`config.mk`:
```
export PLATFORM = ihp-sg13g2
export DESIGN_NAME = divu_controller
export DESIGN_NICKNAME = d
export VERILOG_FILES = /design/src/rtl/divu_controller.sv
export SDC_FILE = /design/constraint.sdc
export NUM_CORES = 1
export LEC_CHECK = 0
export BUFFER_PORTS_ARGS = -buffer_cell sg13g2_buf_2
export CORE_AREA = 22 22 85 88
export CTS_BUF_LIST = sg13g2_buf_16
export CTS_CLUSTER_DIAMETER = 200
export DETAILED_ROUTE_END_ITERATION = 10
export DIE_AREA = 0 0 107 110
export MAX_ROUTING_LAYER = Metal4
export SLEW_MARGIN = 10
export SYNTH_ARGS = -nofsm -noshare
export SYNTH_HDL_FRONTEND = slang
export SYNTH_SLANG_ARGS = --single-unit
```
`constraint.sdc`:
```
create_clock -name clock -period 0.8 [get_ports clock]
set_clock_uncertainty 0.05 [all_clocks]
set_input_delay 0.12 -clock clock [delete_from_list [all_inputs] [get_ports clock]]
set_output_delay 0.12 -clock clock [all_outputs]
set_load 0.01 [all_outputs]
```
`src/rtl/divu_controller.sv`:
```
// Control FSM for the iterative restoring divider: one quotient bit per SHIFT+COMPARE pair.
// Optional divide-by-zero short-circuit: define DIVU_DIVZERO_CHECK_EN.
module divu_controller #(
    parameter int         ITER_COUNT = 10,
    // Counter preload so that the terminal flag (count==15) marks the last iteration.
    parameter logic [3:0] CNT_INIT   = 4'(16 - ITER_COUNT)
) (
    input  logic       clock,
    input  logic       reset,
    input  logic       start,
    input  logic       lt,
    input  logic       carryO,
    output logic       ready,
    output logic       busy,
    output logic       done,
    output logic       ld_dividend,
    output logic       ld_divisor,
    output logic       rem_clr,
    output logic       shift_en,
    output logic       ld_rem,
    output logic       sel_sub,
    output logic       ld_quot,
    output logic       q_bit,
    output logic       cnt_load,
    output logic [3:0] cnt_init,
    output logic       cnt_en
`ifdef DIVU_DIVZERO_CHECK_EN
    ,
    input  logic       divisor_zero,
    output logic       dz_error
`endif
);

    localparam logic [2:0] ST_IDLE    = 3'd0;
    localparam logic [2:0] ST_LOAD    = 3'd1;
    localparam logic [2:0] ST_SHIFT   = 3'd2;
    localparam logic [2:0] ST_COMPARE = 3'd3;
    localparam logic [2:0] ST_DONE    = 3'd4;
`ifdef DIVU_DIVZERO_CHECK_EN
    // Distinct DONE flavour so dz_error stays a pure state decode.
    localparam logic [2:0] ST_DZ_DONE = 3'd5;
`endif

    logic [2:0] state;
    logic [2:0] state_next;

    // NOTE: sequential state uses non-blocking assignments so every flop samples pre-edge values.
    always_ff @(posedge clock or negedge reset) begin
        if (!reset) begin
            state <= ST_IDLE;
        end else begin
            state <= state_next;
        end
    end

    // NOTE: default assignment first, so no path through the case can infer a latch.
    always_comb begin
        state_next = state;
        case (state)
            ST_IDLE: begin
                if (start) begin
`ifdef DIVU_DIVZERO_CHECK_EN
                    state_next = divisor_zero ? ST_DZ_DONE : ST_LOAD;
`else
                    state_next = ST_LOAD;
`endif
                end
            end
            ST_LOAD:    state_next = ST_SHIFT;
            ST_SHIFT:   state_next = ST_COMPARE;
            ST_COMPARE: state_next = carryO ? ST_DONE : ST_SHIFT;
            default:    state_next = ST_IDLE;
        endcase
    end

    always_comb begin
        ready       = 1'b0;
        busy        = 1'b0;
        done        = 1'b0;
        ld_dividend = 1'b0;
        ld_divisor  = 1'b0;
        rem_clr     = 1'b0;
        shift_en    = 1'b0;
        ld_rem      = 1'b0;
        sel_sub     = 1'b0;
        ld_quot     = 1'b0;
        q_bit       = 1'b0;
        cnt_load    = 1'b0;
        cnt_en      = 1'b0;
`ifdef DIVU_DIVZERO_CHECK_EN
        dz_error    = 1'b0;
`endif
        case (state)
            ST_IDLE: ready = 1'b1;
            ST_LOAD: begin
                busy        = 1'b1;
                ld_dividend = 1'b1;
                ld_divisor  = 1'b1;
                rem_clr     = 1'b1;
                cnt_load    = 1'b1;
            end
            ST_SHIFT: begin
                busy     = 1'b1;
                shift_en = 1'b1;
            end
            ST_COMPARE: begin
                // Restore-or-subtract decision is Mealy on the comparator flag.
                busy    = 1'b1;
                q_bit   = ~lt;
                ld_rem  = ~lt;
                sel_sub = ~lt;
                ld_quot = 1'b1;
                cnt_en  = 1'b1;
            end
            ST_DONE: done = 1'b1;
`ifdef DIVU_DIVZERO_CHECK_EN
            ST_DZ_DONE: begin
                done     = 1'b1;
                dz_error = 1'b1;
            end
`endif
            default: ;
        endcase
    end

    assign cnt_init = CNT_INIT;

endmodule
```
==> metrics.csv, run 1 <==
metric,value,unit
outcome,finished with violations,
violations,negative setup slack,
antenna_found_initial,0,
placedCellCount,45,
hold_viol,0,
cts_root_buffer,buf_16,
largest_reg_flops,3,
dr_wl_metal4,3,um
reg_top3,state: 3 flops,
final_cells,54,
grt_pass1_wl,1770,um
cap_violations,0,
yosysTopAreaCell,dfrbpq_1,
dp_hpwl,1070,um
yosys.cell_count.top_type,buf_1,
hp-class,input port to register,
metal2Wirelength,534,um
port_buffers,17,
fin_area,753,sq um
synth_ff_type,dfrbpq_1,
regMostFlops,state,
fin_ws,-0.0376,ns
via_per_inst,4.15,
cts.sinks,3,
pin_count,22,
n_tap_cell,0,
synth_seq_area_share,0.395,
cp_top_family,buffers and inverters,
syn_to_final_growth,102,%
crit_path_start_kind,register,
path_class,register to output port,
drc,0,
coreArea,4040,sq um
p_leak,210,nW
setup.worst_path.end_class,output port,
setup_viol,10,
tightest_slew,0.145,ns
cts_tree,done,
netSwitchingFraction,0.278,
synth.lib_cells_used.distinct,10,
synth_commonest_cells,"buf_1, nor2_1, nor3_1",
critPathBufInv,3,
power.internal,0.00120,W
wl_metal3,777,um
ys_ff_latch,3,
grt_overflow,0,
clock_latency,0.12,ns
clkPwrFrac,0.390,
yosys_warnings,1,
wirelength,1320,um
critPathSlowestCell,dfrbpq_2,
h-tree-depth,1,
syn_area_per_cell,11.6,sq um
die_area,11800,sq um
grt_usage,0.0230,
cts_made_buffers,3,
critical_path.max_stage_delay,0.18,ns
synthCells,32,
peakVddDrop,8520,uV
first_global_vias,256,
dr_total_vias,224,
required,0.63,ns
drt_iter0_markers,13,
worstPathArrival,0.67,ns
critPathMaxFanout,3,
p_seq_frac,0.202,
post-route-util,0.186,
dpl_cell_area,497,sq um
slew_headroom,0.942,
dr.pass1.iters,4,
grt_max_degree,5,
antenna_left,0,
syn_area,372,sq um
clockBufferDepth,2,
antenna_cells,0,
gp_congestion,0.671,
drv_fanout,0,
clk_pin_slew,0.02,ns
p_sw,0.000463,W
fmaxAchievable,1190,MHz
final_nets,60,
wire_per_inst,24.4,um
dieWidth,107,um
power.density,2210,nW/um^2
synth_top_area_share,0.395,
post-route-min-period,0.838,ns
initial_utilization,0.0921,
rows,17,
die-height,110,um
synth_area_leaders,"dfrbpq_1, buf_1, nor3_1",
crit_path_cell_trace,nand3b_1 -> buf_2 -> inv_4 -> buf_8,
combPwrFrac,0.408,
rsz0062_at_grt,yes,
drive_gt1_frac,0.611,
min_period_over_period,1.05,
report.final.slew_viol_count,0,
[metal layers]
layer   part of all wire  vias to the layer above  track usage
Metal1                 -                      131            -
Metal2              0.41                       91       0.0298
Metal3              0.59                        2       0.0357
Metal4            0.0023                        0            0
Metal5                 0                        -            -
[layout by cell type, fill, tap and decap left out, drive strengths merged]
cell type / n
nor3: 5
and2: 1
nand3b: 1
tielo: 2
inv: 5
tiehi: 2
nor2: 5
dfrbpq: 3
buf: 29
and3: 1
[per-stage QoR]
| step | hold WS, ns | setup slack, ns | total power (W) | TNS [ns] |
|---|---|---|---|---|
| after floorplan | 0.154 | 0.0138 | 0.000568 | 0 |
| final | 0.117 | -0.0376 | 0.00167 | -0.249 |
| after global routing | 0.120 | -0.0933 | 0.00175 | -0.788 |
| after global placement | 0.229 | 0.0299 | 0.000790 | 0 |
| after detailed placement | 0.228 | 0.00642 | 0.000803 | 0 |
| after CTS | 0.103 | -0.0381 | 0.00156 | -0.258 |
[power by group through the flow]
stage	registers, W	clock network, W	logic (W)
finish	0.000337	0.000650	0.000680
global route	0.000343	0.000670	0.000737
CTS	0.000335	0.000658	0.000566
detailed placement	0.000334	0	0.000470
global placement	0.000329	0	0.000462
floorplan	0.000339	0	0.000229
[cell families (layout without fill, tap and decap cells)]
| group | Yosys count | count (layout) | share of synthesized area |
|---|---|---|---|
| AND/OR/NAND/NOR | 13 | 13 | 0.312 |
| buffers and inverters | 14 | 34 | 0.254 |
| other | 2 | 4 | 0.0390 |
| flip-flops | 3 | 3 | 0.395 |
[timing repair]
| action | CTS | global route |
|---|---|---|
| pin swaps | 3 | 1 |
| endpoints found under the hold margin | 0 | 0 |
| hold buffers | 0 | 0 |
| gates cloned | 0 | 0 |
| setup buffers | 5 | 0 |
| gates resized for setup | 8 | 8 |
| endpoints found under the setup margin | 11 | 14 |
[final timing paths]
path	slack, ns	cells after the start	startpoint	to
min reg2reg	0.32	2	state[2]	state[0]
min	0.12	3	carryO	state[2]
max in group asynchronous	0.54	1	reset	state[1]
max	-0.04	4	state[2]	cnt_en
min in group asynchronous	0.14	1	reset	state[2]
max reg2reg	0.07	4	state[2]	state[2]
[worst register-to-register path, stage delays in order (launching register included)]
cell and delay (ns):
dfrbpq_2 0.18, nand3b_1 0.15, buf_2 0.12, buf_1 0.07, nor2_2 0.04
[area by class of cell]
class	instances	area [sq um]
Clock buffer	3	136
Clock inverter	1	5.44
Fill cell	306	3290
Inverter	4	27.2
Multi-Input combinational cell	13	149
Sequential cell	3	152
Tie cell	4	29.0
Timing Repair Buffer	26	254
Power figures use the tool's default switching activity.
==> inputs of run 2 (changes only) <==
--- a/config.mk
+++ b/config.mk
@@ -6,12 +6,15 @@
 export NUM_CORES = 1
 export LEC_CHECK = 0
 export BUFFER_PORTS_ARGS = -buffer_cell sg13g2_buf_2
+export CELL_PAD_IN_SITES_DETAIL_PLACEMENT = 2
+export CELL_PAD_IN_SITES_GLOBAL_PLACEMENT = 2
 export CORE_AREA = 22 22 85 88
 export CTS_BUF_LIST = sg13g2_buf_16
 export CTS_CLUSTER_DIAMETER = 200
 export DETAILED_ROUTE_END_ITERATION = 10
 export DIE_AREA = 0 0 107 110
 export MAX_ROUTING_LAYER = Metal4
+export PLACE_DENSITY_LB_ADDON = 0.1
 export SLEW_MARGIN = 10
 export SYNTH_ARGS = -nofsm -noshare
 export SYNTH_HDL_FRONTEND = slang
==> metrics.csv, run 2 (synthesis results as in run 1) <==
metric,value,unit
drive_gt1_frac,0.579,
tightest_slew,0.124,ns
largest_reg_flops,3,
worstPathArrival,0.68,ns
peakVddDrop,5760,uV
antenna_found_initial,0,
post-route-min-period,0.854,ns
final_nets,63,
cap_violations,0,
final_common_cell,buf_2,
dr_wl_metal4,0,um
hold_viol,0,
setup.worst_path.end_class,output port,
cts_tree,done,
syn_to_final_growth,101,%
final_cells,57,
antenna_cells,0,
pin_count,22,
dp_hpwl,1200,um
hp-class,input port to register,
placedCellCount,48,
dp_slack,-0.0198,ns
path_class,register to output port,
grt_overflow,0,
grt_usage,0.0244,
via_per_inst,4.16,
grt_pass1_wl,1990,um
p_leak,206,nW
cts_root_buffer,buf_16,
slew_headroom,0.951,
crit_path_start_kind,register,
die_area,11800,sq um
fin_ws,-0.0542,ns
regMostFlops,state,
dr.pass1.iters,2,
first_global_vias,273,
coreArea,4040,sq um
min_period_over_period,1.07,
violations,negative setup slack,
n_tap_cell,0,
wl_metal3,667,um
clock_latency,0.12,ns
clockBufferDepth,2,
h-tree-depth,1,
drt_iter0_markers,9,
rows,17,
fmaxAchievable,1170,MHz
wire_per_inst,24.8,um
rsz0062_at_grt,yes,
holdBufCountCts,0,
grt_max_degree,5,
cts.sinks,3,
drv_fanout,0,
antenna_left,0,
outcome,finished with violations,
clk_pin_slew,0.02,ns
gp_congestion,0.639,
drc,0,
metal2Wirelength,746,um
cts_made_buffers,3,
required,0.63,ns
critPathMaxFanout,4,
setup_viol,12,
final_cell_mix,"buf_2, buf_1, inv_1",
dr_total_vias,237,
initial_utilization,0.0921,
report.final.slew_viol_count,0,
reg_top3,state: 3 flops,
top_layer,Metal3,
wirelength,1410,um
power.density,2170,nW/um^2
die-height,110,um
port_buffers,17,
dieWidth,107,um
run 2: cell count changes in the layout (fill, tap and decap cells not counted):
cell / delta
buf_1: +3
buf_2: +1
buf_4: +1
buf_8: -2
inv_2: +1
inv_4: -1
run 2: worst paths after layout:
kind,startpoint,endpoint,slack [ns],depth (start not counted)
min reg2reg,state[1],state[0],0.28,2
min in group asynchronous,reset,state[0],0.14,1
min,carryO,state[2],0.12,3
max in group asynchronous,reset,state[2],0.54,1
max reg2reg,state[0],state[2],-0.04,7
max,state[0],ld_quot,-0.05,5
run 2: layer usage:
layer	global-route usage	up-vias
Metal2	0.0433	101
Metal4	0	0
Metal1	-	136
Metal3	0.0287	0
Metal5	-	-
run 2: repair_timing:
action	4_1_cts	5_1_grt
pin swaps	1	0
resized for setup	9	2
endpoints found under the setup margin	13	14
setup buffers	4	1
hold endpoints to repair	0	0
run 2: critical path, cell delays in order (launching register included):
cell      delay (ns)
dfrbpq_2        0.20
nand3b_1        0.09
buf_4           0.10
buf_1           0.07
inv_2           0.03
buf_2           0.08
run 2: cell type report:
type,count,area [sq um]
inverter,4,23.6
fill,322,3290
sequential,3,152
multi-input combinational,13,149
tie,4,29.0
clock inverter,1,5.44
timing repair buffer,29,252
clock buffer,3,136
run 2: stage by stage:
stage	instance area [sq um]	hold slack, ns	TNS (ns)	utilization	power (W)
floorplan	386	0.154	0	-	0.000568
global placement	521	0.237	0	0.129	0.000841
detailed placement	521	0.230	-0.114	0.129	0.000855
CTS	728	0.108	-0.717	0.180	0.00161
global route	748	0.131	-1.10	0.185	0.00171
finish	748	0.117	-0.378	0.185	0.00163
run 2: where the power goes:
part	internal, W	total (W)	switching (W)
Combinational	0.000315	0.000632	0.000317
Clock	0.000547	0.000649	0.000102
Sequential	0.000304	0.000345	0.0000416
==> inputs of run 3 (changes only) <==
--- a/config.mk
+++ b/config.mk
@@ -5,6 +5,7 @@
 export SDC_FILE = /design/constraint.sdc
 export NUM_CORES = 1
 export LEC_CHECK = 0
+export ABC_AREA = 1
 export BUFFER_PORTS_ARGS = -buffer_cell sg13g2_buf_2
 export CELL_PAD_IN_SITES_DETAIL_PLACEMENT = 2
 export CELL_PAD_IN_SITES_GLOBAL_PLACEMENT = 2
==> metrics.csv, run 3 <==
metric,value,unit
synth_area_leaders,"dfrbpq_1, buf_1, nor2_1",
drive_gt1_frac,0.679,
grt_usage,0.0239,
holdBufCountCts,0,
power,0.00173,W
synth_seq_area_share,0.372,
reg_top3,state: 3 flops,
setup.worst_path.end_class,output port,
largest_reg_flops,3,
p_seq_frac,0.202,
cts_tree,done,
synth_commonest_cells,"buf_1, nor2_1, inv_1, nor3_1",
synth_top_area_share,0.372,
antenna_left,0,
synthCells,35,
syn_area_per_cell,11.3,sq um
antenna_found_initial,0,
power.internal,0.00123,W
grt_pass1_wl,1940,um
hp-class,input port to register,
netSwitchingFraction,0.289,
drc,0,
antenna_cells,0,
rsz0062_at_grt,yes,
p_sw,0.000500,W
die-height,110,um
syn_to_final_growth,99.1,%
cts_made_buffers,3,
final_common_cell,buf_2,
cts.sinks,3,
ys_ff_latch,3,
post-route-util,0.195,
wirelength,1360,um
critPathMaxFanout,3,
n_tap_cell,0,
wire_per_inst,24.3,um
coreArea,4040,sq um
dp_hpwl,1140,um
clk_pin_slew,0.02,ns
initial_utilization,0.0979,
clock_latency,0.12,ns
cts_root_buffer,buf_16,
power.density,2200,nW/um^2
cap_violations,0,
h-tree-depth,1,
slew_headroom,0.951,
worstPathArrival,0.64,ns
required,0.63,ns
fin_ws,-0.00968,ns
combPwrFrac,0.419,
violations,negative setup slack,
final_nets,62,
dr.pass1.iters,2,
pin_count,22,
fmaxAchievable,1240,MHz
report.final.slew_viol_count,0,
synth_ff_type,dfrbpq_1,
tightest_slew,0.124,ns
clkPwrFrac,0.379,
gp_congestion,0.580,
dieWidth,107,um
whs,0.124,ns
rows,17,
path_class,register to output port,
setup_viol,3,
drt_iter0_markers,6,
dr_total_vias,232,
grt_overflow,0,
synth.lib_cells_used.distinct,11,
yosysTopAreaCell,dfrbpq_1,
yosys_warnings,1,
dp_slack,0.0425,ns
syn_area,396,sq um
yosys.cell_count.top_type,buf_1,
peakVddDrop,10500,uV
regMostFlops,state,
first_global_vias,268,
clockBufferDepth,2,
crit_path_start_kind,register,
grt_max_degree,7,
p_leak,206,nW
via_per_inst,4.14,
outcome,finished with violations,
hold_viol,0,
min_period_over_period,1.01,
post-route-min-period,0.810,ns
final_cell_mix,"buf_2, buf_1, inv_1",
port_buffers,17,
die_area,11800,sq um
drv_fanout,0,
run 3: layout make-up:
type,count,area [sq um]
fill,316,3250
timing repair buffer,25,261
multi-input combinational,14,154
sequential,3,152
clock buffer,3,136
inverter,6,49.0
tie,4,29.0
clock inverter,1,5.44
run 3: worst paths after layout:
kind / from / to / slack [ns] / cells past startpoint
max: state[1] / busy / -0.01 / 6
min reg2reg: state[2] / state[2] / 0.32 / 2
max in group asynchronous: reset / state[0] / 0.54 / 1
min: carryO / state[2] / 0.12 / 3
min in group asynchronous: reset / state[1] / 0.14 / 1
max reg2reg: state[2] / state[1] / 0.09 / 5
run 3: power by group through the flow:
stage	registers (W)	logic [W]	clock network, W
global route	0.000355	0.000805	0.000674
global placement	0.000329	0.000534	0
finish	0.000349	0.000724	0.000656
CTS	0.000344	0.000619	0.000660
floorplan	0.000340	0.000267	0
detailed placement	0.000331	0.000534	0
run 3: critical path: stages, from the launching register on:
cell and delay, ns:
dfrbpq_2 0.19, buf_8 0.08, inv_8 0.02, nand2_2 0.07, nand2_2 0.05, inv_2 0.03
buf_8 0.07
run 3: timing repair:
| action | 4_1_cts | 5_1_grt |
|---|---|---|
| setup buffers | 3 | 1 |
| endpoints found under the setup margin | 11 | 13 |
| pin swaps | 3 | 1 |
| resized for setup | 8 | 8 |
run 3: cell families after synthesis:
group	count (synthesis)	synth area share
and+or+nand+nor	13	0.284
other	2	0.0367
DFF	3	0.372
AOI/OAI and AO/OA	1	0.0229
buffers and inverters	16	0.284
run 3: stage by stage:
stage,setup TNS (ns),std cells,area (sq um)
global route,-0.395,56,787
detailed placement,0,48,523
floorplan,0,37,410
finish,-0.00991,56,787
CTS,-0.0820,55,729
global placement,0,48,523
run 3: metal layers:
metal | wire length [um] | global-route usage
Metal3 | 618 | 0.0271
Metal5 | 0 | -
Metal4 | 0 | 0
Metal2 | 743 | 0.0437
